This design was run with modified .lib files in place of the original ASAP7 PDK's. Gate delays, capacitances and power were changed (see the excerpt below), so these are not the results of the original ASAP7. The PDK's .lef, .gds and wire RC files are unchanged.

==> config.mk <==
export PLATFORM = asap7
export DESIGN_NAME = chroni_vram_arbiter_flat
export DESIGN_NICKNAME = d
export VERILOG_FILES = /design/src/rtl/chroni_vram_arbiter_if.sv /design/src/rtl/chroni_vram_arbiter.sv /design/src/flat_wrapper.sv
export SDC_FILE = /design/constraint.sdc
export NUM_CORES = 1
export LEC_CHECK = 0
export BUFFER_PORTS_ARGS = -buffer_cell BUFx2_ASAP7_75t_R
export CAP_MARGIN = 30
export CORE_MARGIN = 0.5
export CORE_UTILIZATION = 50
export CORNER = TC
export DETAILED_ROUTE_END_ITERATION = 7
export PLACE_DENSITY = 0.77
export RECOVER_POWER = 50
export SYNTH_ARGS = -nofsm -noshare
export SYNTH_HDL_FRONTEND = slang
export SYNTH_SLANG_ARGS = --single-unit
export TC_NLDM_LIB_FILES = /design/modified/asap7sc7p5t_AO_RVT_TT_nldm_211120.lib /design/modified/asap7sc7p5t_INVBUF_RVT_TT_nldm_220122.lib /design/modified/asap7sc7p5t_OA_RVT_TT_nldm_211120.lib /design/modified/asap7sc7p5t_SIMPLE_RVT_TT_nldm_211120.lib /design/modified/asap7sc7p5t_SEQ_RVT_TT_nldm_220123.lib
==> constraint.sdc <==
# times in ps, capacitances in fF
create_clock -name vga_clk -period 228 [get_ports vga_clk]
set_clock_uncertainty 15 [all_clocks]
set_input_delay 11.4 -clock vga_clk [delete_from_list [all_inputs] [get_ports vga_clk]]
set_output_delay 11.4 -clock vga_clk [all_outputs]
set_load 2 [all_outputs]
==> src/rtl/chroni_vram_arbiter_if.sv <==
// Bundle of signals between the VRAM arbiter, its two requesters and the VRAM.
// master is the environment side (requesters + VRAM); slave is the arbiter.
interface chroni_vram_arbiter_if #(
   parameter int ADDR_W = 11,
   parameter int DATA_W = 8
);
   logic              vid_req;
   logic [ADDR_W-1:0] vid_addr;
   logic              vid_valid;
   logic [DATA_W-1:0] vid_data;
   logic              vid_miss;

   logic              cpu_req;
   logic              cpu_we;
   logic [ADDR_W-1:0] cpu_addr;
   logic [DATA_W-1:0] cpu_wdata;
   logic              cpu_ack;
   logic [DATA_W-1:0] cpu_rdata;

   logic [ADDR_W-1:0] mem_addr;
   logic              mem_we;
   logic [DATA_W-1:0] mem_wdata;
   logic [DATA_W-1:0] mem_rdata;

   modport master (
      output vid_req, vid_addr, cpu_req, cpu_we, cpu_addr, cpu_wdata, mem_rdata,
      input  vid_valid, vid_data, vid_miss, cpu_ack, cpu_rdata,
      input  mem_addr, mem_we, mem_wdata
   );

   modport slave (
      input  vid_req, vid_addr, cpu_req, cpu_we, cpu_addr, cpu_wdata, mem_rdata,
      output vid_valid, vid_data, vid_miss, cpu_ack, cpu_rdata,
      output mem_addr, mem_we, mem_wdata
   );
endinterface

==> src/rtl/chroni_vram_arbiter.sv <==
// Single-port VRAM arbiter: video fetch has priority, CPU gets req/ack access
// with a starvation counter that forces a CPU slot during long video bursts.
//
// state      | meaning
// ST_IDLE    | no CPU access in flight; a CPU request may be granted
// ST_GRANTED | CPU access issued to VRAM this cycle
// ST_ACKWAIT | CPU read data returning; ack issued at the next edge
module chroni_vram_arbiter #(
   parameter int ADDR_W       = 11,
   parameter int DATA_W       = 8,
   parameter int STARVE_LIMIT = 32,
   parameter int CNT_W        = 6
) (
   input logic                  vga_clk,
   input logic                  reset_n,
   chroni_vram_arbiter_if.slave bus
);

   typedef enum logic [1:0] {ST_IDLE, ST_GRANTED, ST_ACKWAIT} cpu_state_t;
   typedef enum logic [1:0] {TAG_NONE, TAG_VID, TAG_CPU} tag_t;

   cpu_state_t        state_q, state_d;
   logic [CNT_W-1:0]  cnt_q, cnt_d;
   logic [ADDR_W-1:0] mem_addr_q, mem_addr_d;
   logic              mem_we_q, mem_we_d;
   logic [DATA_W-1:0] mem_wdata_q, mem_wdata_d;
   tag_t              tag1_q, tag1_d;
   logic              vid_miss_q, vid_miss_d;
   tag_t              tag2_q;
   logic              we2_q;
   logic              vid_valid_q;
   logic [DATA_W-1:0] vid_data_q;
   logic              cpu_ack_q;
   logic [DATA_W-1:0] cpu_rdata_q;

   logic cpu_idle;
   logic starved;
   logic cpu_grant;

   assign cpu_idle = (state_q == ST_IDLE);
   assign starved  = (cnt_q == CNT_W'(STARVE_LIMIT));

   always_comb begin
      state_d     = state_q;
      cnt_d       = cnt_q;
      mem_addr_d  = mem_addr_q;
      mem_we_d    = 1'b0;
      mem_wdata_d = mem_wdata_q;
      tag1_d      = TAG_NONE;
      vid_miss_d  = 1'b0;
      cpu_grant   = 1'b0;

      if (cpu_idle && bus.cpu_req && starved) begin
         cpu_grant  = 1'b1;
         vid_miss_d = bus.vid_req;
      end else if (bus.vid_req) begin
         tag1_d     = TAG_VID;
         mem_addr_d = bus.vid_addr;
         // cannot overflow: reaching STARVE_LIMIT forces the grant above
         if (cpu_idle && bus.cpu_req) begin
            cnt_d = cnt_q + CNT_W'(1);
         end
      end else if (cpu_idle && bus.cpu_req) begin
         cpu_grant = 1'b1;
      end

      if (cpu_grant) begin
         tag1_d      = TAG_CPU;
         mem_addr_d  = bus.cpu_addr;
         mem_we_d    = bus.cpu_we;
         mem_wdata_d = bus.cpu_wdata;
         cnt_d       = '0;
      end

      if (!bus.cpu_req) begin
         cnt_d = '0;
      end

      case (state_q)
         ST_IDLE:    if (cpu_grant) state_d = ST_GRANTED;
         ST_GRANTED: state_d = ST_ACKWAIT;
         ST_ACKWAIT: state_d = ST_IDLE;
         default:    state_d = ST_IDLE;
      endcase
   end

   always_ff @(posedge vga_clk) begin
      if (!reset_n) begin
         state_q     <= ST_IDLE;
         cnt_q       <= '0;
         mem_addr_q  <= '0;
         mem_we_q    <= 1'b0;
         mem_wdata_q <= '0;
         tag1_q      <= TAG_NONE;
         vid_miss_q  <= 1'b0;
         tag2_q      <= TAG_NONE;
         we2_q       <= 1'b0;
         vid_valid_q <= 1'b0;
         vid_data_q  <= '0;
         cpu_ack_q   <= 1'b0;
         cpu_rdata_q <= '0;
      end else begin
         state_q     <= state_d;
         cnt_q       <= cnt_d;
         mem_addr_q  <= mem_addr_d;
         mem_we_q    <= mem_we_d;
         mem_wdata_q <= mem_wdata_d;
         tag1_q      <= tag1_d;
         vid_miss_q  <= vid_miss_d;
         // tag2 tracks the access whose read data is on mem_rdata this cycle
         tag2_q      <= tag1_q;
         we2_q       <= mem_we_q;
         vid_valid_q <= (tag2_q == TAG_VID);
         cpu_ack_q   <= (tag2_q == TAG_CPU);
         if (tag2_q == TAG_VID) begin
            vid_data_q <= bus.mem_rdata;
         end
         if ((tag2_q == TAG_CPU) && !we2_q) begin
            cpu_rdata_q <= bus.mem_rdata;
         end
      end
   end

   assign bus.mem_addr  = mem_addr_q;
   assign bus.mem_we    = mem_we_q;
   assign bus.mem_wdata = mem_wdata_q;
   assign bus.vid_valid = vid_valid_q;
   assign bus.vid_data  = vid_data_q;
   assign bus.vid_miss  = vid_miss_q;
   assign bus.cpu_ack   = cpu_ack_q;
   assign bus.cpu_rdata = cpu_rdata_q;

endmodule

==> src/flat_wrapper.sv <==
// flat-port wrapper written by rule: the top's interface ports become plain ports
module chroni_vram_arbiter_flat 
#(
   parameter int ADDR_W       = 11,
   parameter int DATA_W       = 8,
   parameter int STARVE_LIMIT = 32,
   parameter int CNT_W        = 6
)
  (vga_clk, reset_n, bus_vid_req, bus_vid_addr, bus_cpu_req, bus_cpu_we, bus_cpu_addr, bus_cpu_wdata, bus_mem_rdata, bus_vid_valid, bus_vid_data, bus_vid_miss, bus_cpu_ack, bus_cpu_rdata, bus_mem_addr, bus_mem_we, bus_mem_wdata);
  chroni_vram_arbiter_if #(.ADDR_W(ADDR_W), .DATA_W(DATA_W)) bus_i ();
  input logic vga_clk;
  input logic reset_n;
  input wire logic [$bits(bus_i.vid_req)-1:0] bus_vid_req;
  input wire logic [$bits(bus_i.vid_addr)-1:0] bus_vid_addr;
  input wire logic [$bits(bus_i.cpu_req)-1:0] bus_cpu_req;
  input wire logic [$bits(bus_i.cpu_we)-1:0] bus_cpu_we;
  input wire logic [$bits(bus_i.cpu_addr)-1:0] bus_cpu_addr;
  input wire logic [$bits(bus_i.cpu_wdata)-1:0] bus_cpu_wdata;
  input wire logic [$bits(bus_i.mem_rdata)-1:0] bus_mem_rdata;
  output wire logic [$bits(bus_i.vid_valid)-1:0] bus_vid_valid;
  output wire logic [$bits(bus_i.vid_data)-1:0] bus_vid_data;
  output wire logic [$bits(bus_i.vid_miss)-1:0] bus_vid_miss;
  output wire logic [$bits(bus_i.cpu_ack)-1:0] bus_cpu_ack;
  output wire logic [$bits(bus_i.cpu_rdata)-1:0] bus_cpu_rdata;
  output wire logic [$bits(bus_i.mem_addr)-1:0] bus_mem_addr;
  output wire logic [$bits(bus_i.mem_we)-1:0] bus_mem_we;
  output wire logic [$bits(bus_i.mem_wdata)-1:0] bus_mem_wdata;
  assign bus_i.vid_req = bus_vid_req;
  assign bus_i.vid_addr = bus_vid_addr;
  assign bus_i.cpu_req = bus_cpu_req;
  assign bus_i.cpu_we = bus_cpu_we;
  assign bus_i.cpu_addr = bus_cpu_addr;
  assign bus_i.cpu_wdata = bus_cpu_wdata;
  assign bus_i.mem_rdata = bus_mem_rdata;
  assign bus_vid_valid = bus_i.vid_valid;
  assign bus_vid_data = bus_i.vid_data;
  assign bus_vid_miss = bus_i.vid_miss;
  assign bus_cpu_ack = bus_i.cpu_ack;
  assign bus_cpu_rdata = bus_i.cpu_rdata;
  assign bus_mem_addr = bus_i.mem_addr;
  assign bus_mem_we = bus_i.mem_we;
  assign bus_mem_wdata = bus_i.mem_wdata;
  chroni_vram_arbiter #(.ADDR_W(ADDR_W), .DATA_W(DATA_W), .STARVE_LIMIT(STARVE_LIMIT), .CNT_W(CNT_W)) u_core (.vga_clk(vga_clk), .reset_n(reset_n), .bus(bus_i));
endmodule
==> asap7_excerpts/config.mk <==
# From asap7/config.mk (excerpt)
# The design's config.mk overrides what is set with ?=.
export DONT_USE_CELLS          = *x1p*_ASAP7* *xp*_ASAP7*
export DONT_USE_CELLS          += SDF* ICG*
export PLACE_DENSITY ?= 0.60
export MIN_ROUTING_LAYER       ?= M2
export MIN_CLK_ROUTING_LAYER   ?= M4
export MAX_ROUTING_LAYER       ?= M7
==> asap7_excerpts/tech.lef <==
# From asap7/lef/asap7_tech_1x_201209.lef (excerpt)
LAYER M2
  TYPE ROUTING ;
  DIRECTION HORIZONTAL ;
  WIDTH 0.018 ;
  PITCH 0.045 0.036 ;
END M2
LAYER M3
  TYPE ROUTING ;
  DIRECTION VERTICAL ;
  PITCH 0.036 ;
  WIDTH 0.018 ;
END M3
LAYER M4
  TYPE ROUTING ;
  DIRECTION HORIZONTAL ;
  PITCH 0.048 ;
  WIDTH 0.024 ;
END M4
LAYER M5
  TYPE ROUTING ;
  DIRECTION VERTICAL ;
  PITCH 0.048 ;
  WIDTH 0.024 ;
END M5
LAYER M6
  TYPE ROUTING ;
  DIRECTION HORIZONTAL ;
  PITCH 0.064 ;
  WIDTH 0.032 ;
END M6
LAYER M7
  TYPE ROUTING ;
  DIRECTION VERTICAL ;
  PITCH 0.064 ;
  WIDTH 0.032 ;
  TYPE ROUTING ;
  DIRECTION VERTICAL ;
END M7
# From asap7/lef/asap7sc7p5t_28_R_1x_220121a.lef (excerpt)
SITE asap7sc7p5t
  CLASS CORE ;
  SIZE 0.054 BY 0.270 ;
END asap7sc7p5t
==> asap7_excerpts/setRC.tcl <==
# From asap7/setRC.tcl (excerpt)
# Resistance in kohm and capacitance in fF, per um of wire. Final timing uses extracted values instead.
set_layer_rc -layer M2 -resistance 4.62311E-02 -capacitance 1.84542E-01
set_layer_rc -layer M3 -resistance 3.63251E-02 -capacitance 1.53955E-01
set_layer_rc -layer M4 -resistance 2.03083E-02 -capacitance 1.89434E-01
set_layer_rc -layer M5 -resistance 1.93005E-02 -capacitance 1.71593E-01
set_layer_rc -layer M6 -resistance 1.18619E-02 -capacitance 1.76146E-01
set_layer_rc -layer M7 -resistance 1.25311E-02 -capacitance 1.47030E-01
set_wire_rc -signal -resistance 3.23151E-02 -capacitance 1.73323E-01
set_wire_rc -clock -resistance 5.13971E-02 -capacitance 1.44549E-01
==> asap7_excerpts/modified/cells.lib <==
/* modified .lib (not the original values) */
/* Excerpt of the modified library that the flow read. Cells: for some kinds of gate, the type with
   the most total area after synthesis (run 1). Some cells of the worst setup path after synthesis
   (run 1) are included. Delay tables are given for some arcs of that path, cut to the rows and
   columns near its slews and loads. Where several tables fit an arc's edges, the slowest sets its
   delay; tables that set no delay on this path are left out. Further tables are examples, with
   their first few index points only. Units and nominal conditions, the same in each file, are given
   once. Other cells, attributes and tables are omitted. */
/* /design/modified/asap7sc7p5t_AO_RVT_TT_nldm_211120.lib (modified) */
library (asap7sc7p5t_AO_RVT_TT_nldm_211120) {
  delay_model : table_lookup;
  capacitive_load_unit (1,ff);
  leakage_power_unit : "1pW";
  time_unit : "1ps";
  voltage_unit : "1V";
  input_threshold_pct_fall : 50;
  input_threshold_pct_rise : 50;
  nom_voltage : 0.7;
  output_threshold_pct_fall : 50;
  output_threshold_pct_rise : 50;
  slew_lower_threshold_pct_fall : 10;
  slew_lower_threshold_pct_rise : 10;
  slew_upper_threshold_pct_fall : 90;
  slew_upper_threshold_pct_rise : 90;
  lu_table_template (delay_template_7x7_x1) {
    variable_1 : input_net_transition;
    variable_2 : total_output_net_capacitance;
  }
  cell (AOI211x1_ASAP7_75t_R) {
    area : 0.17496;
    leakage_power () {
      value : 126.715;
    }
    pin (Y) {
      direction : output;
      function : "(!A1 * !B * !C) + (!A2 * !B * !C)";
      timing () {
        related_pin : "A1";
        timing_sense : negative_unate;
        timing_type : combinational;
        cell_rise (delay_template_7x7_x1) {
          index_1 ("5, 10, 20");
          index_2 ("0.72, 1.44");
          values ( \
            "8.36961, 11.0133", \
            "9.1905, 11.8413", \
            "10.5559, 13.2388" \
          );
        }
      }
    }
    pin (A1) {
      direction : input;
      capacitance : 0.911701;
      rise_capacitance : 0.902831;
      fall_capacitance : 0.911701;
    }
    pin (A2) {
      direction : input;
      capacitance : 1.00461;
      rise_capacitance : 0.987094;
      fall_capacitance : 1.00461;
    }
    pin (B) {
      direction : input;
      capacitance : 0.977546;
      rise_capacitance : 0.962329;
      fall_capacitance : 0.977546;
    }
    pin (C) {
      direction : input;
      capacitance : 1.07025;
      rise_capacitance : 1.07025;
      fall_capacitance : 1.0695;
    }
  }
}
/* /design/modified/asap7sc7p5t_INVBUF_RVT_TT_nldm_220122.lib (modified) */
library (asap7sc7p5t_INVBUF_RVT_TT_nldm_211120) {
  lu_table_template (delay_template_7x7_x1) {
    variable_1 : input_net_transition;
    variable_2 : total_output_net_capacitance;
  }
  power_lut_template (power_template_7x7_x1) {
    variable_1 : input_transition_time;
    variable_2 : total_output_net_capacitance;
  }
  cell (BUFx2_ASAP7_75t_R) {
    area : 0.0729;
    leakage_power () {
      value : 128.24;
    }
    pin (Y) {
      direction : output;
      function : "A";
      timing () {
        related_pin : "A";
        timing_sense : positive_unate;
        timing_type : combinational;
        cell_rise (delay_template_7x7_x1) {
          index_1 ("5, 10, 20");
          index_2 ("1.44, 2.88");
          values ( \
            "10.6262, 12.7067", \
            "11.7417, 13.7784", \
            "13.7688, 15.8193" \
          );
        }
      }
    }
    pin (A) {
      direction : input;
      capacitance : 0.737305;
      rise_capacitance : 0.737305;
      fall_capacitance : 0.737237;
    }
  }
  cell (INVx1_ASAP7_75t_R) {
    area : 0.04374;
    leakage_power () {
      value : 64.4601;
    }
    pin (Y) {
      direction : output;
      function : "!A";
      timing () {
        related_pin : "A";
        timing_sense : negative_unate;
        timing_type : combinational;
        cell_rise (delay_template_7x7_x1) {
          index_1 ("5, 10, 20");
          index_2 ("0.72, 1.44");
          values ( \
            "5.24943, 7.47935", \
            "6.61151, 8.82808", \
            "8.81083, 11.6041" \
          );
        }
      }
      internal_power () {
        related_pin : "A";
        rise_power (power_template_7x7_x1) {
          index_1 ("5, 10, 20");
          index_2 ("0.72, 1.44");
          values ( \
            "0.154402, 0.158441", \
            "0.147621, 0.151432", \
            "0.145244, 0.147653" \
          );
        }
      }
    }
    pin (A) {
      direction : input;
      capacitance : 0.638526;
      rise_capacitance : 0.638526;
      fall_capacitance : 0.638236;
    }
  }
}
/* /design/modified/asap7sc7p5t_OA_RVT_TT_nldm_211120.lib (modified) */
library (asap7sc7p5t_OA_RVT_TT_nldm_211120) {
  lu_table_template (delay_template_7x7_x1) {
    variable_1 : input_net_transition;
    variable_2 : total_output_net_capacitance;
  }
  power_lut_template (power_template_7x7_x1) {
    variable_1 : input_transition_time;
    variable_2 : total_output_net_capacitance;
  }
  cell (OA211x2_ASAP7_75t_R) {
    area : 0.11664;
    leakage_power () {
      value : 209.149;
    }
    pin (Y) {
      direction : output;
      function : "(A1 * B * C) + (A2 * B * C)";
      timing () {
        related_pin : "A1";
        timing_sense : positive_unate;
        timing_type : combinational;
        cell_rise (delay_template_7x7_x1) {
          index_1 ("5, 10, 20");
          index_2 ("1.44, 2.88");
          values ( \
            "22.1418, 25.6656", \
            "23.3277, 26.8559", \
            "25.9327, 29.4482" \
          );
        }
      }
      internal_power () {
        related_pin : "C";
        when : "(!A1 * A2 * B)";
        rise_power (power_template_7x7_x1) {
          index_1 ("5, 10, 20");
          index_2 ("1.44, 2.88, 5.76");
          values ( \
            "0.24266, 0.250631, 0.260814", \
            "0.240118, 0.248268, 0.259152", \
            "0.238308, 0.245833, 0.256062" \
          );
        }
      }
    }
    pin (A1) {
      direction : input;
      capacitance : 0.53202;
      rise_capacitance : 0.526604;
      fall_capacitance : 0.53202;
    }
    pin (A2) {
      direction : input;
      capacitance : 0.56343;
      rise_capacitance : 0.56315;
      fall_capacitance : 0.56343;
    }
    pin (B) {
      direction : input;
      capacitance : 0.429255;
      rise_capacitance : 0.429255;
      fall_capacitance : 0.422428;
    }
    pin (C) {
      direction : input;
      capacitance : 0.440855;
      rise_capacitance : 0.440855;
      fall_capacitance : 0.431483;
    }
  }
}
/* /design/modified/asap7sc7p5t_SIMPLE_RVT_TT_nldm_211120.lib (modified) */
library (asap7sc7p5t_SIMPLE_RVT_TT_nldm_211120) {
  lu_table_template (delay_template_7x7_x1) {
    variable_1 : input_net_transition;
    variable_2 : total_output_net_capacitance;
  }
  cell (AND4x2_ASAP7_75t_R) {
    area : 0.11664;
    leakage_power () {
      value : 196.533;
    }
    pin (Y) {
      direction : output;
      function : "(A * B * C * D)";
      timing () {
        related_pin : "D";
        timing_sense : positive_unate;
        timing_type : combinational;
        cell_rise (delay_template_7x7_x1) {
          index_1 ("5, 10, 20");
          index_2 ("1.44, 2.88, 5.76");
          values ( \
            "36.926, 41.7953, 49.6895", \
            "37.9012, 42.7723, 50.6684", \
            "39.5281, 44.4098, 52.3098" \
          );
        }
      }
    }
    pin (A) {
      direction : input;
      capacitance : 0.683217;
      rise_capacitance : 0.682104;
      fall_capacitance : 0.683217;
    }
    pin (B) {
      direction : input;
      capacitance : 0.633828;
      rise_capacitance : 0.633828;
      fall_capacitance : 0.621255;
    }
    pin (C) {
      direction : input;
      capacitance : 0.630985;
      rise_capacitance : 0.630985;
      fall_capacitance : 0.616899;
    }
    pin (D) {
      direction : input;
      capacitance : 0.650688;
      rise_capacitance : 0.650688;
      fall_capacitance : 0.636097;
    }
  }
  cell (NAND2x1_ASAP7_75t_R) {
    area : 0.08748;
    leakage_power () {
      value : 104.921;
    }
    pin (Y) {
      direction : output;
      function : "(!A) + (!B)";
      timing () {
        related_pin : "A";
        timing_sense : negative_unate;
        timing_type : combinational;
        cell_rise (delay_template_7x7_x1) {
          index_1 ("5, 10, 20");
          index_2 ("0.72, 1.44");
          values ( \
            "9.96202, 12.8076", \
            "11.6088, 14.5478", \
            "15.1207, 18.0043" \
          );
        }
      }
    }
    pin (A) {
      direction : input;
      capacitance : 1.04959;
      rise_capacitance : 1.04959;
      fall_capacitance : 1.01121;
    }
    pin (B) {
      direction : input;
      capacitance : 1.04975;
      rise_capacitance : 1.04817;
      fall_capacitance : 1.04975;
    }
  }
  cell (NOR2x1_ASAP7_75t_R) {
    area : 0.08748;
    leakage_power () {
      value : 109.964;
    }
    pin (Y) {
      direction : output;
      function : "(!A * !B)";
      timing () {
        related_pin : "A";
        timing_sense : negative_unate;
        timing_type : combinational;
        cell_rise (delay_template_7x7_x1) {
          index_1 ("5, 10");
          index_2 ("0.72, 1.44");
          values ( \
            "10.0658, 13.1087", \
            "11.6966, 14.7635" \
          );
        }
      }
    }
    pin (A) {
      direction : input;
      capacitance : 1.30177;
      rise_capacitance : 1.25287;
      fall_capacitance : 1.30177;
    }
    pin (B) {
      direction : input;
      capacitance : 1.32233;
      rise_capacitance : 1.32233;
      fall_capacitance : 1.31912;
    }
  }
  cell (OR3x1_ASAP7_75t_R) {
    area : 0.08748;
    leakage_power () {
      value : 128.422;
    }
    pin (Y) {
      direction : output;
      function : "(A) + (B) + (C)";
    }
    pin (A) {
      direction : input;
      capacitance : 0.851773;
      rise_capacitance : 0.851773;
      fall_capacitance : 0.848753;
    }
    pin (B) {
      direction : input;
      capacitance : 0.796409;
      rise_capacitance : 0.78011;
      fall_capacitance : 0.796409;
    }
    pin (C) {
      direction : input;
      capacitance : 0.796821;
      rise_capacitance : 0.779001;
      fall_capacitance : 0.796821;
    }
  }
  cell (OR4x1_ASAP7_75t_R) {
    area : 0.10206;
    pin (Y) {
      direction : output;
      function : "(A) + (B) + (C) + (D)";
      timing () {
        related_pin : "C";
        timing_sense : positive_unate;
        timing_type : combinational;
        cell_fall (delay_template_7x7_x1) {
          index_1 ("20, 40");
          index_2 ("1.44, 2.88, 5.76");
          values ( \
            "40.1105, 46.2382, 56.5102", \
            "43.6866, 49.8043, 60.0558" \
          );
        }
      }
    }
    pin (A) {
      direction : input;
      capacitance : 0.858492;
      rise_capacitance : 0.858492;
      fall_capacitance : 0.853197;
    }
    pin (B) {
      direction : input;
      capacitance : 0.794671;
      rise_capacitance : 0.779147;
      fall_capacitance : 0.794671;
    }
    pin (C) {
      direction : input;
      capacitance : 0.788799;
      rise_capacitance : 0.773322;
      fall_capacitance : 0.788799;
    }
    pin (D) {
      direction : input;
      capacitance : 0.816814;
      rise_capacitance : 0.7989;
      fall_capacitance : 0.816814;
    }
  }
  cell (OR4x2_ASAP7_75t_R) {
    area : 0.11664;
    pin (Y) {
      direction : output;
      function : "(A) + (B) + (C) + (D)";
      timing () {
        related_pin : "D";
        timing_sense : positive_unate;
        timing_type : combinational;
        cell_fall (delay_template_7x7_x1) {
          index_1 ("5, 10, 20");
          index_2 ("1.44, 2.88");
          values ( \
            "42.2495, 46.6303", \
            "43.2306, 47.6174", \
            "44.962, 49.3349" \
          );
        }
      }
    }
    pin (A) {
      direction : input;
      capacitance : 0.855723;
      rise_capacitance : 0.855723;
      fall_capacitance : 0.854261;
    }
    pin (B) {
      direction : input;
      capacitance : 0.794271;
      rise_capacitance : 0.777396;
      fall_capacitance : 0.794271;
    }
    pin (C) {
      direction : input;
      capacitance : 0.789587;
      rise_capacitance : 0.773201;
      fall_capacitance : 0.789587;
    }
    pin (D) {
      direction : input;
      capacitance : 0.814663;
      rise_capacitance : 0.796946;
      fall_capacitance : 0.814663;
    }
  }
  cell (XNOR2x1_ASAP7_75t_R) {
    area : 0.17496;
    leakage_power () {
      value : 276.494;
    }
    pin (Y) {
      direction : output;
      function : "(A * B) + (!A * !B)";
      timing () {
        related_pin : "B";
        timing_sense : negative_unate;
        timing_type : combinational;
        when : "!A";
        cell_rise (delay_template_7x7_x1) {
          index_1 ("10, 20, 40");
          index_2 ("0.72, 1.44, 2.88");
          values ( \
            "10.8126, 13.5626, 18.9178", \
            "13.1348, 16.0728, 21.4255", \
            "16.4929, 19.9823, 26.1579" \
          );
        }
      }
    }
    pin (A) {
      direction : input;
      capacitance : 1.79308;
      rise_capacitance : 1.7539;
      fall_capacitance : 1.79308;
    }
    pin (B) {
      direction : input;
      capacitance : 1.78929;
      rise_capacitance : 1.77642;
      fall_capacitance : 1.78929;
    }
  }
}
/* /design/modified/asap7sc7p5t_SEQ_RVT_TT_nldm_220123.lib (modified) */
library (asap7sc7p5t_SEQ_RVT_TT_nldm_220123) {
  lu_table_template (delay_template_7x7) {
    variable_1 : input_net_transition;
    variable_2 : total_output_net_capacitance;
  }
  power_lut_template (passive_power_template_7x1) {
    variable_1 : input_transition_time;
  }
  cell (DFFHQNx1_ASAP7_75t_R) {
    area : 0.2916;
    leakage_power () {
      value : 452.582;
    }
    pin (QN) {
      direction : output;
      function : "IQN";
      timing () {
        related_pin : "CLK";
        timing_sense : non_unate;
        timing_type : rising_edge;
        cell_fall (delay_template_7x7) {
          index_1 ("5, 10");
          index_2 ("2.88, 5.76");
          values ( \
            "45.977, 55.6695", \
            "47.3328, 57.0256" \
          );
        }
      }
    }
    pin (CLK) {
      direction : input;
      capacitance : 0.526957;
      rise_capacitance : 0.526658;
      fall_capacitance : 0.526957;
      internal_power () {
        when : "(!D * !QN)";
        fall_power (passive_power_template_7x1) {
          index_1 ("5, 10");
          values ( \
            "0.786157, 0.781455" \
          );
        }
      }
    }
    pin (D) {
      direction : input;
      capacitance : 0.620292;
      rise_capacitance : 0.620292;
      fall_capacitance : 0.616834;
    }
    ff (IQN,IQNN) {
      clocked_on : "CLK";
      next_state : "!D";
    }
  }
}
The following results are with the modified .lib, not the original.
======== Use of the excerpt's cells after synthesis (run 1) ========
cells by type
  library cell      number  area of all instances (um2)
  DFFHQNx1          52      15.163
  OA211x2           36      4.199
  INVx1             62      2.712
  AOI211x1          11      1.925
  BUFx2             19      1.385
  NAND2x1           12      1.050
  NOR2x1            11      0.962
  AND4x2            4       0.467
  XNOR2x1           2       0.350
  OR3x1             2       0.175
  OR4x2             1       0.117
  OR4x1             1       0.102
  other types (13)  73      7.917
  total             286     36.523

======== Worst setup path after synthesis (run 1), arc by arc ========
Ideal clock, no wire load.
launch
  kind .................................... reg-to-reg
  clock arrival at the launching flip-flop .. 0.0 ps
arc by arc
  library cell  pins     transitions  input slew (ps)  load capacitance (fF)  cell delay (ps)  arrival at the output (ps)
  DFFHQNx1      CLK->QN  rise->fall   0.0              3.84                   47.8             47.8
  OR4x1         C->Y     fall->fall   32.0             1.61                   43.0             90.8
  OR4x2         D->Y     fall->fall   19.0             2.31                   47.4             138.3
  XNOR2x1       B->Y     fall->rise   19.3             0.65                   12.7             151.0
  AND4x2        D->Y     rise->rise   18.2             0.62                   36.5             187.4
end of the path
  arrival time ............................ 187.4 ps
  data required time ...................... 197.0 ps
  path slack .............................. 9.5 ps

The following results are with the modified .lib, not the original.
==> qor.txt, run 1 <==
post-synthesis cell area = 36.5 sq um
Logic pwr share = 21.3%
GR Util M3 = 20.9%
Yosys warnings = 1
Req. time, crit path = 241 ps
hold_sp = bus_mem_rdata[1]
clk slew on worst S/H paths = 32 ps
DRT antenna net count = 0
Leak = 59.7 nW
Setup Crit Path Kind = flip-flop to flip-flop
Slew Viols, Final = 0
Hold Path End = u_core.bus.cpu_rdata[1]$_SDFFE_PN0P_
sw frac = 23.9%
Final Util = 69.7%
DR DRC count = 0
Area contributors post-synth = DFFHQNx1, OA211x2, INVx1, AOI211x1, AO21x1
clock root buffer = BUFx2
total power = 679 uW
HP Class = input port to flip-flop
Vias/cell = 6.19
reg2reg start = u_core.cnt_q[2]$_SDFFE_PP0P_
Post-DP HPWL = 482 microns
Synth top area share = 41.5%
setup bufs post-CTS = 0
Worst-Margin Slew = 111 ps
cell taking the most area after synthesis = DFFHQNx1
Tot GR Track Use = 9.74%
final hold violations = 0
Setup crit end kind = flip-flop
register bit total from synthesis = 52
antenna cells = 0
Cells after Synth = 286
Avg WL per Cell = 1.48 microns
Syn Nets = 329
CTS Buf Count = 5
Unique masters post-synth = 25
Skew-Pair Late Insertion Delay = 38 ps
first-pass GRT wire length = 1.17 mm
worst ir drop on vdd = 0.00460 V
final WL = 734 microns
Overflow after GRT = 0
row count = 31
unrepaired setup endpoints after global routing = false
CTS tree = built
RR Endpoint = u_core.bus.mem_we$_SDFF_PN0_
Initial Util = 51.5%
Mapped Avg Cell Area = 0.128 sq um
Via Count = 3068
Seq pwr share = 58.1%
Final Critical Period = 223 ps
Post-synth ARST share = 0%
Layout Nets = 476
Fmax achieved = 4.48 GHz
detailed router's first-iteration violation count = 85
CP Launch Type = flip-flop
IO Count = 82
reg2reg path depth = 6
vias in the first global route = 2923
share of cells above drive strength 1 = 52.5%
CTS H-tree lvls = 2
M2 Resource Use GR = 21.4%
Setup TNS Final = 0 ps
die width = 9.55 microns
Pwr Density = 13700 nW/um^2
sequential fraction of the synthesis area = 41.5%
setup slack, reg-to-reg = 5 ps
Std-Cell Core Area = 71.0 sq um
Tcrit/Tclk final = 97.9%
Area Overhead vs Synth = 35.4%
number of port buffers = 81
Num Clock Sinks = 52
final setup fails = 0
hold depth = 4
max cap viols = 0
internal power = 516 uW
status = finished, final reports clean
Arr. time, crit path = 236 ps
Slew Limit Headroom = 65.4%
post-CTS resize count = 0
grt M4 use = 2.21%
Pre-antenna DRT Iters = 3
Most Crowded Layer GR = M2
Max Root-Sink Buffers = 2
top cells by count, synth = INVx1, DFFHQNx1, OA211x2
CP max FO = 10
largest net degree at the start of global routing = 52
Clock power frac = 20.6%
Sw Pwr = 162 uW
most used flip-flop cell after synthesis = DFFHQNx1
die area = 91.1 sq um
DIE HEIGHT = 9.55 microns
top-count cell post-synth = INVx1
GPL Wtd Cong = 0.522
registers in the layout (all words and copies together), names as in the netlist, 2 cells and up:
register              count
u_core.bus.cpu_rdata      8
u_core.bus.mem_addr      11
u_core.bus.mem_wdata      8
u_core.bus.vid_data       8
u_core.cnt_q              6
u_core.state_q            2
u_core.tag1_q             2
u_core.tag2_q             2
how the worst max path moves through the flow:
stage	start	end	slack, ps	depth (start not counted)
after global placement	u_core.cnt_q[2]$_SDFFE_PP0P_	u_core.cnt_q[5]$_SDFFE_PP0P_	15	4
final	u_core.cnt_q[2]$_SDFFE_PP0P_	u_core.bus.mem_we$_SDFF_PN0_	5	6
after detailed placement	u_core.cnt_q[2]$_SDFFE_PP0P_	u_core.cnt_q[5]$_SDFFE_PP0P_	14	4
after global routing	u_core.cnt_q[2]$_SDFFE_PP0P_	u_core.bus.mem_we$_SDFF_PN0_	0.6	6
after CTS	u_core.cnt_q[2]$_SDFFE_PP0P_	u_core.bus.mem_we$_SDFF_PN0_	6	6
after floorplan	u_core.cnt_q[2]$_SDFFE_PP0P_	u_core.cnt_q[5]$_SDFFE_PP0P_	10	4
kinds of logic after synthesis:
family          after synthesis  share of synthesized area [%]
compound gates               99                           31.8
buf+inv                      83                           11.7
flops                        52                           41.5
simple gates                 49                           13.6
xor+xnor                      3                           1.40
worst max-delay path: stages, from the launching register on:
cell	delay [ps]
DFFHQNx1	51
AND4x2	51
AO31x2	17
BUFx3	17
AND3x4	30
AND2x2	22
BUFx2	11
layer usage:
metal / routed length, microns / part of all wire, %
M7: 0 / 0
M6: 0 / 0
M5: 18 / 2.5
M4: 54 / 7.4
M3: 377 / 51
M2: 283 / 39
per-stage QoR:
step                cells  worst slack [ps]  instance area, sq um  hold WS, ps
floorplan             286              9.54                  36.5         1.11
global placement      424              15.2                  44.1         18.0
detailed placement    424              14.2                  44.1         18.4
CTS                   484              6.39                  48.6       0.0637
global route          496             0.583                  49.4       0.0884
finish                496              4.80                  49.4         1.98
final cells by class:
class                           count  area, sq um
Clock buffer                        6        0.539
Clock inverter                      2        0.131
Fill cell                         375         21.5
Inverter                           62         2.71
Multi-Input combinational cell    151         17.1
Sequential cell                    52         15.2
Tap cell                           62         1.81
Timing Repair Buffer              161         12.0
power by group through the flow:
stage | logic, mW | clock network [mW] | registers (mW)
3_3_place_gp | 0.121 | 0 | 0.411
6_report | 0.144 | 0.140 | 0.395
5_1_grt | 0.150 | 0.148 | 0.395
2_1_floorplan | 0.0851 | 0 | 0.410
3_5_place_dp | 0.122 | 0 | 0.410
4_1_cts | 0.140 | 0.141 | 0.395
cell usage in the layout, fill, tap and decap left out:
cell type and instances:
OR3x1 2, OAI21x1 11, AND4x1 1, BUFx8 1
INVx1 63, XNOR2x2 1, INVx4 1, DFFHQNx1 52
NAND2x1 12, NAND3x1 2, AND3x1 5, OA211x2 36
OA21x2 11, AOI211x1 11, BUFx3 13, NOR2x1 11
OR4x1 1, OR4x2 1, AND3x4 2, AO32x1 11
AND4x2 4, AO21x1 18, AND5x1 4, AND2x2 4
XNOR2x1 2, AO31x2 1, BUFx6f 1, BUFx2 152
timing repair:
| action | 4_1_cts | 5_1_grt |
|---|---|---|
| endpoints found under the setup margin | 0 | 0 |
| hold endpoints to repair | 42 | 18 |
| hold buffers | 52 | 12 |
Note: power is estimated with default switching activity, not from simulation.
==> run 2: changes to the inputs <==
Settings changed: BUFFER_PORTS_ARGS -buffer_cell BUFx2_ASAP7_75t_R to not set, CTS_BUF_LIST set to BUFx8_ASAP7_75t_R, DONT_BUFFER_PORTS set to 1, PLACE_DENSITY 0.77 to 0.67.
The following results are with the modified .lib, not the original.
==> run 2 against run 1 <==
Power is 4.3% higher. Clock power up 38%. Largest power group unchanged. Via count is 10% lower.
==> qor.txt, run 2 (same netlist as run 1, synthesis figures left out) <==
Layout Nets = 399 (was 476)
status = finished, final reports clean (unchanged)
cell area after layout = 44.2 sq um (was 49.4 sq um)
Via Count = 2754 (was 3068)
Setup TNS Final = 0 ps (unchanged)
CTS Buf Count = 5 (unchanged)
die area = 91.1 sq um (unchanged)
max reg flops = 11 (unchanged)
HP Class = input port to flip-flop (unchanged)
Initial Util = 51.5% (unchanged)
worst path bufs/invs = 1 (was 2)
final setup fails = 0 (unchanged)
setup bufs post-CTS = 0 (unchanged)
critical path's top delay family = simple AND/OR/NAND/NOR gates (unchanged)
fin cells = 419 (was 496)
Setup crit end kind = flip-flop (unchanged)
Max Root-Sink Buffers = 2 (unchanged)
IO Count = 82 (unchanged)
die width = 9.55 microns (unchanged)
Req. time, crit path = 236 ps (was 241 ps)
Post-DP HPWL = 449 microns (was 482 microns)
worst-path cell chain = AND4x2 -> AND3x4 -> XNOR2x1 -> AND4x2 -> BUFx2 (was AND4x2 -> AO31x2 -> BUFx3 -> AND3x4 -> AND2x2 -> BUFx2)
Slew Limit Headroom = 67.7% (was 65.4%)
share of cells above drive strength 1 = 42.6% (was 52.5%)
CP Launch Type = flip-flop (unchanged)
DRT antenna net count = 0 (unchanged)
first-pass GRT wire length = 1.14 mm (was 1.17 mm)
Vias/cell = 6.57 (was 6.19)
placed cell areas = 38.3 sq um (was 44.1 sq um)
commonest non-fill, non-tap cells in the layout = BUFx2, INVx1, DFFHQNx1, OA211x2, AO21x1 (unchanged)
final hold violations = 0 (unchanged)
row count = 31 (unchanged)
clk slew on worst S/H paths = 15 ps (was 32 ps)
CP max FO = 4 (was 10)
vias in the first global route = 2708 (was 2923)
Leak = 54.7 nW (was 59.7 nW)
DR DRC count = 0 (unchanged)
Pre-antenna DRT Iters = 4 (was 3)
Fmax achieved = 4.54 GHz (was 4.48 GHz)
final WL = 690 microns (was 734 microns)
Tot GR Track Use = 9.75% (was 9.74%)
GPL Wtd Cong = 0.530 (was 0.522)
Crit-path slowest cell = DFFHQNx1 (unchanged)
CTS tree = built (unchanged)
crit-path most repeated cell = AND4x2
CTS H-tree lvls = 2 (unchanged)
Slew Viols, Final = 0 (unchanged)
Area Overhead vs Synth = 21.1% (was 35.4%)
Tcrit/Tclk final = 96.6% (was 97.9%)
Num Clock Sinks = 52 (unchanged)
number of port buffers = 0 (was 81)
Skew-Pair Late Insertion Delay = 32 ps (was 38 ps)
unrepaired setup endpoints after global routing = false (unchanged)
Std-Cell Core Area = 71.0 sq um (unchanged)
hold buffer count at cts = 62 (was 52)
Final Critical Period = 220 ps (was 223 ps)
Arr. time, crit path = 228 ps (was 236 ps)
Avg WL per Cell = 1.65 microns (was 1.48 microns)
Overflow after GRT = 0 (unchanged)
post-CTS resize count = 0 (unchanged)
Pwr Density = 16000 nW/um^2 (was 13700 nW/um^2)
total power = 708 uW (was 679 uW)
worst ir drop on vdd = 0.00550 V (was 0.00460 V)
Worst-Margin Slew = 103 ps (was 111 ps)
max cap viols = 0 (unchanged)
largest net degree at the start of global routing = 52 (unchanged)
DIE HEIGHT = 9.55 microns (unchanged)
detailed router's first-iteration violation count = 76 (was 85)
placed cells = 345 (was 424)
clock root buffer = BUFx8 (was BUFx2)
Final Util = 62.3% (was 69.7%)
Worst path max stage delay = 52 ps (was 51 ps)
antenna cells = 0 (unchanged)
commonest non-fill, non-tap cell in the layout = BUFx2 (unchanged)
Setup Crit Path Kind = flip-flop to flip-flop (unchanged)
## run 2: cell types whose count changed in the layout (fill, tap and decap cells not counted)
cell    before  now
BUFx3       13   17
INVx1       63   62
BUFx6f       1    0
INVx4        1    0
BUFx2      152   67
BUFx8        1    5
INVx3        0    3
## run 2: metrics by stage
| step | hold slack, ps | worst slack (ps) |
|---|---|---|
| floorplan | 1.11 | 9.54 |
| global placement | 2.19 | 13.9 |
| detailed placement | 2.37 | 13.1 |
| CTS | 0.0262 | 8.14 |
| global route | 0.144 | 3.65 |
| finish | 0.259 | 7.85 |
## run 2: worst paths after layout
| kind | start | depth (start not counted) | slack, ps | endpoint |
|---|---|---|---|---|
| worst max-delay path | u_core.state_q[1]$_SDFFE_PN0P_ | 5 | 8 | u_core.cnt_q[2]$_SDFFE_PP0P_ |
| worst min-delay path | bus_vid_req | 3 | 0.3 | u_core.bus.mem_addr[1]$_SDFFE_PN0P_ |
| worst max register to register | u_core.state_q[1]$_SDFFE_PN0P_ | 5 | 8 | u_core.cnt_q[2]$_SDFFE_PP0P_ |
| worst min register to register | u_core.tag2_q[0]$_SDFF_PN0_ | 1 | 31 | u_core.bus.cpu_ack$_SDFF_PN0_ |
## run 2: metal layers
metal  vias to the layer above  global-route usage [%]  wire length (microns)
M7                           -                       0                      0
M6                           0                       0                      0
M5                           0                    2.87                     29
M4                          39                    3.17                     72
M3                         172                    20.7                    337
M2                        1427                    20.4                    250
M1                        1116                       -                      -
## run 2: layout make-up
| cell class | count | area [sq um] |
|---|---|---|
| clock buffer | 5 | 0.875 |
| clock inverter | 3 | 0.219 |
| fill | 390 | 26.7 |
| inverter | 62 | 2.71 |
| multi-input combinational | 151 | 17.1 |
| sequential | 52 | 15.2 |
| tap | 62 | 1.81 |
| timing repair buffer | 84 | 6.37 |
## run 2: worst min-delay path: stages
cell	delay [ps]
AO32x1	13
OAI21x1	5
OA211x2	27
## run 2: power by group
group	total, mW	switching, mW	internal [mW]	leakage [nW]
Combinational	0.114	0.0529	0.0610	30.5
Sequential	0.401	0.00628	0.394	22.8
Clock	0.193	0.0986	0.0946	1.41
Total	0.708	0.158	0.550	54.7
==> run 3: changes to the inputs <==
==> constraint.sdc (replaced) <==
# times in ps, capacitances in fF
create_clock -name vga_clk -period 228 [get_ports vga_clk]
set_clock_uncertainty 15 [all_clocks]
set_input_delay 22.8 -clock vga_clk [delete_from_list [all_inputs] [get_ports vga_clk]]
set_output_delay 22.8 -clock vga_clk [all_outputs]
set_load 2 [all_outputs]
The following results are with the modified .lib, not the original.
==> run 3 against run 2 <==
Die area is the same. Sequential share of layout area grew 2.3 points. Power shrank 1.7%. Clock-buffer cell count is the same. Non-clock buffer count shrank 37. Global-route usage shrank 0.29 points. Sequential power is essentially flat. Critical path depth is the same. Highest routed layer unchanged. Critical endpoint unchanged. Register-to-register slack is essentially flat.
==> qor.txt, run 3 (same netlist as run 1, synthesis figures left out) <==
Overflow after GRT = 0 (unchanged)
CP max FO = 4 (unchanged)
Post-DP HPWL = 449 microns (unchanged)
CTS Buf Count = 5 (unchanged)
Slew Limit Headroom = 61.9% (was 67.7%)
Layout Nets = 362 (was 399)
CTS H-tree lvls = 2 (unchanged)
number of port buffers = 0 (unchanged)
HP Class = input port to flip-flop (unchanged)
Setup TNS Final = 0 ps (unchanged)
final setup fails = 0 (unchanged)
commonest non-fill, non-tap cell in the layout = INVx1 (was BUFx2)
Num Clock Sinks = 52 (unchanged)
Pre-antenna DRT Iters = 2 (was 4)
Area Overhead vs Synth = 13.7% (was 21.1%)
Max Root-Sink Buffers = 2 (unchanged)
Setup Crit Path Kind = flip-flop to flip-flop (unchanged)
max cap viols = 0 (unchanged)
vias in the first global route = 2551 (was 2708)
largest net degree at the start of global routing = 52 (unchanged)
Req. time, crit path = 236 ps (about the same)
antenna cells = 0 (unchanged)
Vias/cell = 6.91 (was 6.57)
reg2reg path depth = 5 (unchanged)
worst-path cell chain = AND4x2 -> AND3x4 -> XNOR2x1 -> AND4x2 -> BUFx2 (unchanged)
CTS tree = built (unchanged)
detailed router's first-iteration violation count = 60 (was 76)
total power = 695 uW (was 708 uW)
die area = 91.1 sq um (unchanged)
GPL Wtd Cong = 0.530 (unchanged)
Skew-Pair Late Insertion Delay = 31 ps (was 32 ps)
DIE HEIGHT = 9.55 microns (unchanged)
share of cells above drive strength 1 = 35.9% (was 42.6%)
Via Count = 2640 (was 2754)
unrepaired setup endpoints after global routing = false (unchanged)
row count = 31 (unchanged)
Leak = 51.6 nW (was 54.7 nW)
Fmax achieved = 4.53 GHz (was 4.54 GHz)
max reg flops = 11 (unchanged)
DRT antenna net count = 0 (unchanged)
Setup crit end kind = flip-flop (unchanged)
cell area after layout = 41.5 sq um (was 44.2 sq um)
status = finished, final reports clean (unchanged)
clk slew on worst S/H paths = 13 ps (was 15 ps)
Final Critical Period = 221 ps (was 220 ps)
setup slack, reg-to-reg = 7 ps (was 8 ps)
placed cell areas = 38.3 sq um (unchanged)
Worst-Margin Slew = 122 ps (was 103 ps)
first-pass GRT wire length = 1.10 mm (was 1.14 mm)
Crit-path slowest cell = DFFHQNx1 (unchanged)
Worst path max stage delay = 52 ps (about the same)
crit-path most repeated cell = AND4x2 (unchanged)
Initial Util = 51.5% (unchanged)
DR DRC count = 0 (unchanged)
Avg WL per Cell = 1.76 microns (was 1.65 microns)
Pwr Density = 16800 nW/um^2 (was 16000 nW/um^2)
CP Launch Type = flip-flop (unchanged)
Tcrit/Tclk final = 96.9% (was 96.6%)
final hold violations = 0 (unchanged)
Slew Viols, Final = 0 (unchanged)
hold depth = 2 (was 3)
worst ir drop on vdd = 0.00572 V (was 0.00550 V)
Std-Cell Core Area = 71.0 sq um (unchanged)
clock root buffer = BUFx8 (unchanged)
setup bufs post-CTS = 0 (unchanged)
Arr. time, crit path = 229 ps (was 228 ps)
IO Count = 82 (unchanged)
die width = 9.55 microns (unchanged)
final WL = 672 microns (was 690 microns)
commonest non-fill, non-tap cells in the layout = INVx1, DFFHQNx1, OA211x2, BUFx2, AO21x1 (was BUFx2, INVx1, DFFHQNx1, OA211x2, AO21x1)
Tot GR Track Use = 9.46% (was 9.75%)
==> run 3: critical path, delay by kind of cell, from the launching register on <==
family	cells	cell delay (ps)
flip-flops	1	52
AND/OR/NAND/NOR	3	113
buffers and inverters	1	12
XOR/XNOR	1	20
==> run 3: cell type report <==
class	instances	area, sq um
inverters	62	2.71
multi-input cells	151	17.1
repair buffers	47	3.65
clock buffers	5	0.875
flip-flops and latches	52	15.2
fillers	387	29.5
clock inverters	3	0.219
well taps	62	1.81
==> run 3: worst paths after layout <==
| path | from | endpoint |
|---|---|---|
| setup reg to reg | u_core.state_q[1]$_SDFFE_PN0P_ | u_core.cnt_q[2]$_SDFFE_PP0P_ |
| hold reg to reg | u_core.tag2_q[0]$_SDFF_PN0_ | u_core.bus.cpu_ack$_SDFF_PN0_ |
| hold / removal | bus_cpu_wdata[2] | u_core.bus.mem_wdata[2]$_SDFFE_PN0P_ |
| setup / recovery | u_core.state_q[1]$_SDFFE_PN0P_ | u_core.cnt_q[2]$_SDFFE_PP0P_ |
==> run 3: per-stage QoR <==
stage | util [%] | setup WS (ps) | instances | hold WS, ps
2_1_floorplan | - | 9.54 | 286 | 12.5
3_3_place_gp | 54.0 | 13.9 | 345 | 13.6
3_5_place_dp | 54.0 | 13.1 | 345 | 13.8
4_1_cts | 58.1 | 8.14 | 378 | 1.08
5_1_grt | 58.5 | 3.65 | 382 | 0.292
6_report | 58.5 | 7.07 | 382 | 1.42
==> run 3: per-layer routing <==
| layer | routed length (microns) | part of all wire (%) | vias up | global-route usage [%] |
|---|---|---|---|---|
| M1 | - | - | 1042 | - |
| M6 | 0 | 0 | 0 | 0 |
| M4 | 71 | 11 | 39 | 3.50 |
| M5 | 28 | 4.2 | 0 | 3.02 |
| M2 | 251 | 37 | 1392 | 20.2 |
| M3 | 321 | 48 | 167 | 19.3 |
| M7 | 0 | 0 | - | 0 |
==> run 3: power breakdown <==
part | internal (mW) | switching [mW] | total [mW]
registers | 0.394 | 0.00623 | 0.401
clock network | 0.0946 | 0.100 | 0.195
logic | 0.0513 | 0.0486 | 0.0999
==> run 3: timing repair <==
| item | in CTS | in global routing |
|---|---|---|
| resized for setup | 0 | 0 |
| endpoints found under the hold margin | 52 | 5 |
| hold buffers | 25 | 4 |
